<file path="config.mk">
export PLATFORM = asap7
export DESIGN_NAME = fetch_unit
export DESIGN_NICKNAME = d
export VERILOG_FILES = /design/src/rtl/fetch_unit.sv
export SDC_FILE = /design/constraint.sdc
export NUM_CORES = 1
export LEC_CHECK = 0
export ABC_AREA = 1
export BUFFER_PORTS_ARGS = -buffer_cell BUFx2_ASAP7_75t_R
export CORE_MARGIN = 1
export CORE_UTILIZATION = 55
export CORNER = BC
export DETAILED_ROUTE_END_ITERATION = 10
export PLACE_DENSITY = 0.79
export SLEW_MARGIN = 20
export SYNTH_ARGS = -nofsm -noshare
export SYNTH_HDL_FRONTEND = slang
export SYNTH_SLANG_ARGS = --single-unit
</file>
<file path="constraint.sdc">
# times in ps, capacitances in fF
create_clock -name clk -period 260 [get_ports clk]
set_clock_uncertainty 10 [all_clocks]
set_input_delay 52 -clock clk [delete_from_list [all_inputs] [get_ports clk]]
set_output_delay 52 -clock clk [all_outputs]
set_load 10 [all_outputs]
</file>
<file path="src/rtl/fetch_unit.sv">
// rtl/fetch_unit.sv - in-order instruction fetch stage with response queue and flush discard
module fetch_unit #(
    parameter logic [31:0] RESET_PC        = 32'h0000_0000,
    parameter int          FIFO_DEPTH      = 4,
    parameter int          MAX_OUTSTANDING = 2
) (
    input  logic        clk,
    input  logic        rst_n,
    input  logic        flush,
    input  logic [31:0] redirect_pc,
    input  logic        stall,
    input  logic        halt,
    output logic        imem_req,
    output logic [31:0] imem_addr,
    input  logic        imem_ready,
    input  logic        imem_rvalid,
    input  logic [31:0] imem_rdata,
    output logic [31:0] instr_out,
    output logic [31:0] pc_out,
    output logic        bubble_out
);

    localparam int QAW    = $clog2(FIFO_DEPTH);
    localparam int QCW    = QAW + 1;
    localparam int CW     = $clog2(MAX_OUTSTANDING) + 1;
    localparam int TAW    = (MAX_OUTSTANDING > 1) ? $clog2(MAX_OUTSTANDING) : 1;
    localparam int TDEPTH = 1 << TAW;
    localparam int SW     = ((QCW > CW) ? QCW : CW) + 1;

    logic [31:0]    fetch_pc;
    logic [31:0]    q_pc    [FIFO_DEPTH];
    logic [31:0]    q_instr [FIFO_DEPTH];
    logic [QAW-1:0] q_wr;
    logic [QAW-1:0] q_rd;
    logic [QCW-1:0] q_count;
    logic [31:0]    tag_pc  [TDEPTH];
    logic [TAW-1:0] tag_wr;
    logic [TAW-1:0] tag_rd;
    logic [CW-1:0]  outstanding;
    logic [CW-1:0]  discard;

    logic           accept;
    logic           rsp;
    logic           push;
    logic           pop;
    logic           q_empty;
    logic [SW-1:0]  reserved;

    // Every in-flight read holds a queue slot, so a returning word always fits.
    always_comb begin
        q_empty  = (q_count == '0);
        reserved = SW'(q_count) + SW'(outstanding);
        imem_req = rst_n && !halt && !flush
                   && (outstanding < CW'(MAX_OUTSTANDING))
                   && (reserved < SW'(FIFO_DEPTH));
        accept   = imem_req && imem_ready;
        rsp      = imem_rvalid && (outstanding != '0);
        push     = rsp && !flush && (discard == '0);
        pop      = !q_empty && !stall && !halt && !flush;
    end

    assign imem_addr  = fetch_pc;
    assign instr_out  = q_empty ? '0 : q_instr[q_rd];
    assign pc_out     = q_empty ? '0 : q_pc[q_rd];
    assign bubble_out = q_empty || flush;

    always_ff @(posedge clk or negedge rst_n) begin
        if (!rst_n) begin
            fetch_pc    <= RESET_PC;
            q_wr        <= '0;
            q_rd        <= '0;
            q_count     <= '0;
            tag_wr      <= '0;
            tag_rd      <= '0;
            outstanding <= '0;
            discard     <= '0;
        end else if (flush) begin
            // Reads still in flight after this edge all return as stale data.
            fetch_pc    <= redirect_pc;
            q_wr        <= '0;
            q_rd        <= '0;
            q_count     <= '0;
            tag_wr      <= '0;
            tag_rd      <= '0;
            outstanding <= outstanding - CW'(rsp);
            discard     <= outstanding - CW'(rsp);
        end else begin
            if (accept) begin
                fetch_pc <= fetch_pc + 32'd4;
                tag_wr   <= tag_wr + TAW'(1);
            end
            outstanding <= outstanding + CW'(accept) - CW'(rsp);
            if (rsp && (discard != '0)) begin
                discard <= discard - CW'(1);
            end
            if (push) begin
                tag_rd <= tag_rd + TAW'(1);
                q_wr   <= q_wr + QAW'(1);
            end
            if (pop) begin
                q_rd <= q_rd + QAW'(1);
            end
            q_count <= q_count + QCW'(push) - QCW'(pop);
        end
    end

    always_ff @(posedge clk) begin
        if (accept && !flush) begin
            tag_pc[tag_wr] <= fetch_pc;
        end
        if (push) begin
            q_pc[q_wr]    <= tag_pc[tag_rd];
            q_instr[q_wr] <= imem_rdata;
        end
    end

endmodule

</file>
==> impl_metrics.ini, run 1 <==
[final_layout]
final_core_util = 0.673
drive_gt1_frac = 0.267
fin_nets = 2305
num-fill-cells = 2100
area_growth_pct = 20.8
stdcell_area_um2 = 292
antenna_cells = 0
multi_input_area_um2 = 117
final-instance-count-excl-fill = 2416
seqCellArea_um2 = 110

[sta]
setup_slack_ps = -45.0
whs_ps = 7.98
period_share = 1.17
hold_violations = 0
maxSlewHeadroom = 0.599
finalMaxSlewViolations = 0
period_minus_slack_ps = 305
max_freq_ghz = 3.28
grt_setup_unrepaired = true
worst_pin_slew_ps = 128
finalSetupTns_ps = -2712
setup_viol = 65

[outcome]
violations = negative setup slack
outcome = finished, violations left

[placed_design]
gp_congestion = 0.552
place_inst = 2158
place_hpwl_um = 3260
placed_area_um2 = 259
io_buffers = 168
place_ws_ps = 13.9

[global_route]
grt_usage = 0.119
grt_pass1_wl_um = 8290
grt_pass1_vias = 16300
grt_max_degree = 67
overflow = 0

[clock_tree]
cts_buffers = 43
cts.sinks = 365
cts_buffer_depth = 3
cts_root_buf = BUFx4
h-tree-depth = 2
clkTransAtPathRegs_ps = 12
clkLatencyLatePin_ps = 75
cts_tree = done

[detailed_routing]
vias = 17600
drt-total-wl_um = 5350
ant_nets = 0
drt-vias-per-instance = 7.28
drc = 0
firstDrtPassIters = 4
drt_iter0_markers = 325
wl_per_cell_um = 2.21

[die]
initial_core_util = 0.557
rows = 77
die-area_um2 = 528
pin_count = 169
die-height_um = 23.0
core_um2 = 434
die_x_um = 23.0

[hold_path]
hold_path.class = input port to flop

[setup_path]
start_kind = flop
arrival_ps = 243
end_kind = output pin
path_class = flop to output pin
cp.required_ps = 198
crit_fanout = 21

[power]
vdd_drop_max_mv = 10.8
p_int_mw = 5.42
power_leakage_nw = 188
p_switching_mw = 2.77
power_density_mw_per_mm2 = 28000
fin_total_pwr_mw = 8.19
power.share.clock = 0.204
seqPwrFrac = 0.409
comb_power_share = 0.387
power.share.switching = 0.338

[synthesis]
yosys_warnings = 1
synth_flop_cell = DFFHQNx1
synth_seq_area_share = 0.456
yosys.cell_types.count = 33
async_reset_ff_frac = 0.123
synth_area_um2 = 242
netlist_instances = 1860
syn_area_per_cell_um2 = 0.130
yosys_register_bits = 365

[job]
drv_cap = 0
[worst max-delay path: stages, from the launching register on]
cell         delay [ps]
DFFASRHQNx1          46
BUFx6f               22
BUFx12f              16
AO21x1               21
AO21x1               18
AOI21x1              12
BUFx6f               19
[cell families after synthesis]
logic type,synth area share
compound gates,0.291
simple gates,0.181
flops,0.456
buf+inv,0.0613
xor+xnor,0.00994
fa+ha+maj,0.000843
other cells,0.000181
[routing by layer]
| metal | wire, um | global-route usage |
|---|---|---|
| M3 | 2650 | 0.244 |
| M4 | 556 | 0.0347 |
| M5 | 132 | 0.0230 |
| M2 | 2010 | 0.276 |
| M6 | 0 | 0 |
| M7 | 0 | 0 |
[cells in the mapped netlist (all sizes together), types with 3 or more instances]
| library cell | n | area share |
|---|---|---|
| AND2 | 20 | 0.0072 |
| AND3 | 12 | 0.0048 |
| AO21 | 611 | 0.22 |
| AOI21 | 67 | 0.032 |
| BUF | 144 | 0.046 |
| DFFASRHQN | 45 | 0.070 |
| DFFHQN | 320 | 0.39 |
| INV | 85 | 0.016 |
| NAND2 | 80 | 0.029 |
| NAND3 | 7 | 0.0046 |
| NOR2 | 357 | 0.13 |
| NOR3 | 3 | 0.0020 |
| OA21 | 48 | 0.020 |
| OAI21 | 30 | 0.014 |
| OR2 | 3 | 0.0011 |
| XOR2 | 14 | 0.0093 |
[final cells by class]
class | instances | area share
multi-input combinational | 1265 | 0.401
sequential | 365 | 0.378
timing repair buffer | 426 | 0.150
clock buffer | 72 | 0.0340
tap | 154 | 0.0154
inverter | 85 | 0.0136
tie | 45 | 0.00673
timing repair inverter | 2 | 0.000798
clock inverter | 2 | 0.000599
[path summary, 6_finish.rpt]
path / from / end / slack, ps / cells past startpoint
max: q_rd[1]$_DFFE_PN0P_ / instr_out[3] / -45 / 6
min: imem_ready / imem_addr[3]$_DFFE_PN0P_ / 8 / 4
max reg2reg: q_count[0]$_DFF_PN0_ / q_count[2]$_DFF_PN0_ / 14 / 11
min reg2reg: outstanding[1]$_DFF_PN0_ / outstanding[1]$_DFF_PN0_ / 32 / 1
max in group asynchronous: rst_n / outstanding[0]$_DFF_PN0_ / 184 / 4
min in group asynchronous: rst_n / imem_addr[31]$_DFFE_PN0P_ / 14 / 4
[state kept, by name (all words and copies together) (netlist names)]
signal,cells
discard,2
q_instr,128
q_count,3
tag_wr,1
tag_pc,64
q_wr,2
outstanding,2
tag_rd,1
q_rd,2
q_pc,128
imem_addr,32
[power by group through the flow]
| stage | Combinational [mW] | Sequential, mW | Clock (mW) |
|---|---|---|---|
| 6_report | 3.17 | 3.35 | 1.67 |
| 5_1_grt | 3.29 | 3.38 | 1.76 |
| 2_1_floorplan | 2.45 | 3.38 | 0 |
| 4_1_cts | 3.10 | 3.36 | 1.68 |
| 3_5_place_dp | 2.84 | 3.42 | 0 |
| 3_3_place_gp | 2.81 | 3.42 | 0 |
[cells in the final DEF (no fill, tap or decap), types with 6 or more instances in the layout]
cell type	n
OAI21x1	30
NAND2x1	77
BUFx6f	94
AO21x1	611
XOR2x2	14
BUFx12f	15
BUFx8	40
TIEHIx1	45
BUFx4	6
INVx1	80
BUFx4f	12
AND2x2	18
NOR2x1	355
DFFHQNx1	320
BUFx2	259
AND3x1	9
DFFASRHQNx1	45
AOI21x1	67
NAND3x1	7
BUFx3	64
OA21x2	48
[timing repair]
item | CTS | global route
hold buffers | 136 | 2
pin swaps | 25 | 35
cloned | 11 | 8
endpoints found under the hold margin | 174 | 5
endpoints found under the setup margin | 66 | 74
setup buffers | 10 | 19
gates resized for setup | 237 | 29
Note: power is estimated with default switching activity, not from simulation.
==> inputs of run 2 (changes only) <==
CORE_UTILIZATION = 25   (was 55)
PLACE_DENSITY = 0.45   (was 0.79)
==> impl_metrics.ini, run 2 (synthesis gave the netlist of run 1 again) <==
[die]
pin_count = 169
die_x_um = 33.1
core_um2 = 956
initial_core_util = 0.253
rows = 114
die-area_mm2 = 0.00110
die-height_um = 33.1

[final_layout]
layout_commonest_cell = AO21x1
area_growth_pct = 22.1
final_cell_mix = AO21x1, NOR2x1, DFFHQNx1
antenna_cells = 0
stdcell_area_um2 = 295
largestRegisters = q_instr x128, q_pc x128, tag_pc x64
fin_nets = 2299
drive_gt1_frac = 0.261

[sta]
setup_viol = 64
grt_setup_unrepaired = true
worst_pin_slew_ps = 130
finalMaxSlewViolations = 0
setup_slack_ps = -51.3
max_freq_ghz = 3.21
period_share = 1.20
maxSlewHeadroom = 0.592
whs_ps = 7.67
period_minus_slack_ps = 311
hold_violations = 0

[global_route]
grt_usage = 0.0653
grt_pass1_wl_um = 9190
grt_pass1_vias = 15700
overflow = 0
grt_max_degree = 46

[setup_path]
start_kind = flop
path_class = flop to output pin
end_kind = output pin
crit_fanout = 7
cp.required_ps = 198
arrival_ps = 249

[clock_tree]
cts.sinks = 365
cts_root_buf = BUFx8
clkLatencyLatePin_ps = 73
cts_buffers = 22
clkTransAtPathRegs_ps = 15
cts_tree = done
h-tree-depth = 1
cts_buffer_depth = 3

[detailed_routing]
drc = 0
drt-vias-per-instance = 6.75
drt_iter0_markers = 264
firstDrtPassIters = 4
ant_nets = 0
wl_per_cell_um = 2.44
vias = 17100
drt-total-wl_um = 6160

[outcome]
violations = negative setup slack
outcome = finished, violations left

[hold_path]
hold_path.class = input port to asynchronous set/reset pin

[placed_design]
place_hpwl_um = 4170
placed_area_um2 = 264
gp_congestion = 0.531
io_buffers = 168

[job]
drv_cap = 0

[power]
vdd_drop_max_mv = 6.30
power_leakage_nw = 189
power_density_mw_per_mm2 = 28100
[run 2: cell types whose count changed in the layout (fill, tap and decap cells not counted), moves of 6 or more]
| cell | delta |
|---|---|
| BUFx8 | -36 |
| BUFx2 | -17 |
| BUFx16f | +16 |
| BUFx3 | +10 |
| BUFx6f | +6 |
[run 2: layout make-up]
class | count | area (um2)
sequential | 365 | 110
timing repair inverter | 1 | 0.0583
timing repair buffer | 442 | 44.1
fill | 4375 | 660
clock inverter | 7 | 0.773
tie | 45 | 1.97
clock buffer | 32 | 8.62
multi-input combinational | 1265 | 117
tap | 286 | 8.34
inverter | 85 | 3.85
[run 2: stage by stage]
stage	instances	utilization	setup TNS (ps)	setup WS (ps)	power [mW]
5_1_grt	2528	0.309	-3788	-62.7	8.57
3_3_place_gp	2308	0.277	0	8.87	6.34
4_1_cts	2507	0.306	-3236	-55.1	8.31
6_report	2528	0.309	-3013	-51.3	8.30
3_5_place_dp	2308	0.277	0	6.84	6.34
2_1_floorplan	1904	-	0	1.76	5.83
[run 2: per-layer routing]
layer  up-vias  track usage  wire length [um]
M1        6848            -                 -
M7           -            0                 0
M4         103       0.0139               392
M6           0            0                 0
M5           0      0.00900               105
M2        9420        0.171              2890
M3         698        0.124              2770
[run 2: path summary, 6_finish.rpt]
| kind | from | to | slack [ps] | depth (start not counted) |
|---|---|---|---|---|
| max | q_rd[0]$_DFFE_PN0P_ | pc_out[30] | -51 | 8 |
| min | rst_n | imem_addr[28]$_DFFE_PN0P_ | 8 | 3 |
| max reg2reg | q_count[2]$_DFF_PN0_ | tag_pc[1][28]$_DFFE_PP_ | 10 | 9 |
| min reg2reg | outstanding[1]$_DFF_PN0_ | outstanding[1]$_DFF_PN0_ | 30 | 1 |
| max in group asynchronous | rst_n | q_wr[1]$_DFFE_PN0P_ | 187 | 3 |
| min in group clk | imem_rdata[1] | q_instr[1][1]$_DFFE_PP_ | 9 | 4 |
[run 2: where the power goes]
part / switching (mW) / total, mW / internal [mW]
Combinational: 1.70 / 3.21 / 1.51
Clock: 0.800 / 1.75 / 0.946
Sequential: 0.346 / 3.34 / 2.99
Total: 2.85 / 8.30 / 5.45
[run 2: repair_timing]
action	CTS	global route
pin swaps	30	23
cloned	7	5
setup endpoints to repair	68	72
resized for setup	226	26
setup buffers	14	16
hold endpoints to repair	173	0
hold buffers	139	0
[run 2: worst max-delay path, stage by stage (launching register included)]
cell and delay (ps):
DFFASRHQNx1 43, BUFx6f 19, BUFx12f 15, BUFx12f 15, BUFx12f 14, AO21x1 15, AO21x1 20, AOI21x1 11
BUFx6f 19
==> inputs of run 3 (changes only) <==
BUFFER_PORTS_ARGS = not set   (was -buffer_cell BUFx2_ASAP7_75t_R)
DONT_BUFFER_PORTS = 1   (was not set)
PLACE_DENSITY = 0.44   (was 0.45)
==> impl_metrics.ini, run 3 (synthesis gave the netlist of run 1 again) <==
[sta]
grt_setup_unrepaired = true
hold_violations = 0
setup_slack_ps = -50.7
setup_viol = 64
maxSlewHeadroom = 0.431
period_minus_slack_ps = 311
finalMaxSlewViolations = 0
period_share = 1.20
max_freq_ghz = 3.22
worst_pin_slew_ps = 182

[setup_path]
start_kind = flop
critPathMostFrequentCell = AO21x1
slowest_delay_ps = 44
arrival_ps = 249
cp.required_ps = 198
path_class = flop to output pin
crit_fanout = 8
cp_slowest_cell = DFFASRHQNx1
crit_chain = BUFx3, INVx8, BUFx12f, AO21x1, AO21x1, AOI21x1, BUFx6f
end_kind = output pin
worst_r2r_path_depth = 10

[final_layout]
seqCellArea_um2 = 110
largestRegisters = q_instr x128, q_pc x128, tag_pc x64
layout_commonest_cell = AO21x1
antenna_cells = 0
stdcell_area_um2 = 296
drive_gt1_frac = 0.259
multi_input_area_um2 = 117
fin_nets = 2296
final_cell_mix = AO21x1, NOR2x1, DFFHQNx1
area_growth_pct = 22.4
num-fill-cells = 4385

[outcome]
violations = negative setup slack
outcome = finished, violations left

[clock_tree]
clkLatencyLatePin_ps = 74
cts_tree = done
cts.sinks = 365
cts_buffers = 22
clkTransAtPathRegs_ps = 15
h-tree-depth = 1
cts_root_buf = BUFx8
cts_buffer_depth = 3

[die]
die-height_um = 33.1
core_um2 = 956
rows = 114
initial_core_util = 0.253
die-area_mm2 = 0.00110
pin_count = 169
die_x_um = 33.1

[power]
power.share.clock = 0.208
seqPwrFrac = 0.404
power_density_mw_per_mm2 = 28000
fin_total_pwr_mw = 8.29
p_int_mw = 5.40
comb_power_share = 0.388
power.share.switching = 0.349
p_switching_mw = 2.90
vdd_drop_max_mv = 8.06
power_leakage_nw = 193

[global_route]
grt_max_degree = 46
grt_usage = 0.0685
overflow = 0
grt_pass1_vias = 15900
grt_pass1_wl_um = 9500

[detailed_routing]
drc = 0
drt_iter0_markers = 321
ant_nets = 0
drt-vias-per-instance = 6.91
wl_per_cell_um = 2.54
vias = 17400
drt-total-wl_um = 6420
firstDrtPassIters = 4

[placed_design]
place_hpwl_um = 3900
placed_area_um2 = 261
io_buffers = 0
place_ws_ps = 15.6
gp_congestion = 0.522

[hold_path]
hold_path.class = input port to asynchronous set/reset pin

[job]
drv_cap = 0
==> run 3: cell count changes in the layout (fill, tap and decap cells not counted), moves of 3 or more <==
cell | before | now
INVx6 | 0 | 3
BUFx4f | 8 | 12
BUFx4 | 6 | 2
BUFx2 | 242 | 255
BUFx3 | 74 | 54
BUFx6f | 100 | 104
==> run 3: worst max-delay path, delay by kind of cell (launching register included) <==
| kind | cells | cell delay (ps) |
|---|---|---|
| flip-flops | 1 | 44 |
| AO/OA/AOI/OAI | 3 | 47 |
| buffers and inverters | 4 | 74 |
==> run 3: path summary, 6_finish.rpt <==
kind                                             endpoint  slack, ps               startpoint
worst max register to register  imem_addr[31]$_DFFE_PN0P_          6     q_count[1]$_DFF_PN0_
worst max-delay path                           pc_out[10]        -51      q_rd[0]$_DFFE_PN0P_
max in group asynchronous            q_count[0]$_DFF_PN0_        187                    rst_n
worst min-delay path            imem_addr[26]$_DFFE_PN0P_          2                    rst_n
min in group clk                 imem_addr[1]$_DFFE_PN0P_          5           redirect_pc[1]
worst min register to register    tag_pc[0][23]$_DFFE_PP_         35  tag_pc[0][23]$_DFFE_PP_
==> run 3: stage by stage <==
step           utilization  hold slack [ps]  setup TNS [ps]  cells
6_report             0.310             1.62           -3030   2526
5_1_grt              0.310           0.0437           -3819   2526
4_1_cts              0.309            0.240           -3358   2520
3_5_place_dp         0.273             26.5               0   2194
3_3_place_gp         0.273             27.2               0   2194
2_1_floorplan            -             25.1               0   1904
==> run 3: repair_timing <==
| action | CTS | global route |
|---|---|---|
| gates cloned | 18 | 2 |
| endpoints found under the hold margin | 214 | 0 |
| setup endpoints to repair | 67 | 68 |
| resized for setup | 69 | 7 |
| hold buffers | 252 | 0 |
| setup buffers | 17 | 6 |
| pin swaps | 32 | 12 |
==> run 3: power by group through the flow <==
| stage | clock network [mW] | registers (mW) | logic, mW |
|---|---|---|---|
| 2_1_floorplan | 0 | 3.38 | 2.45 |
| 3_3_place_gp | 0 | 3.43 | 2.97 |
| 3_5_place_dp | 0 | 3.43 | 2.99 |
| 4_1_cts | 1.76 | 3.36 | 3.24 |
| 5_1_grt | 1.82 | 3.38 | 3.38 |
| 6_report | 1.73 | 3.35 | 3.22 |
==> run 3: layout make-up <==
type / count / share of cell area
clock buffer: 30 / 0.0267
clock inverter: 10 / 0.00571
inverter: 85 / 0.0132
multi-input combinational: 1265 / 0.396
sequential: 365 / 0.373
tap: 286 / 0.0282
tie: 45 / 0.00665
timing repair buffer: 439 / 0.150
timing repair inverter: 1 / 0.000394
==> run 3: routing by layer <==
layer	part of all wire	wire, um	GRT usage
M2	0.45	2910	0.175
M3	0.45	2910	0.130
M4	0.075	484	0.0200
M5	0.019	121	0.00900
M6	0	0	0
M7	0	0	0
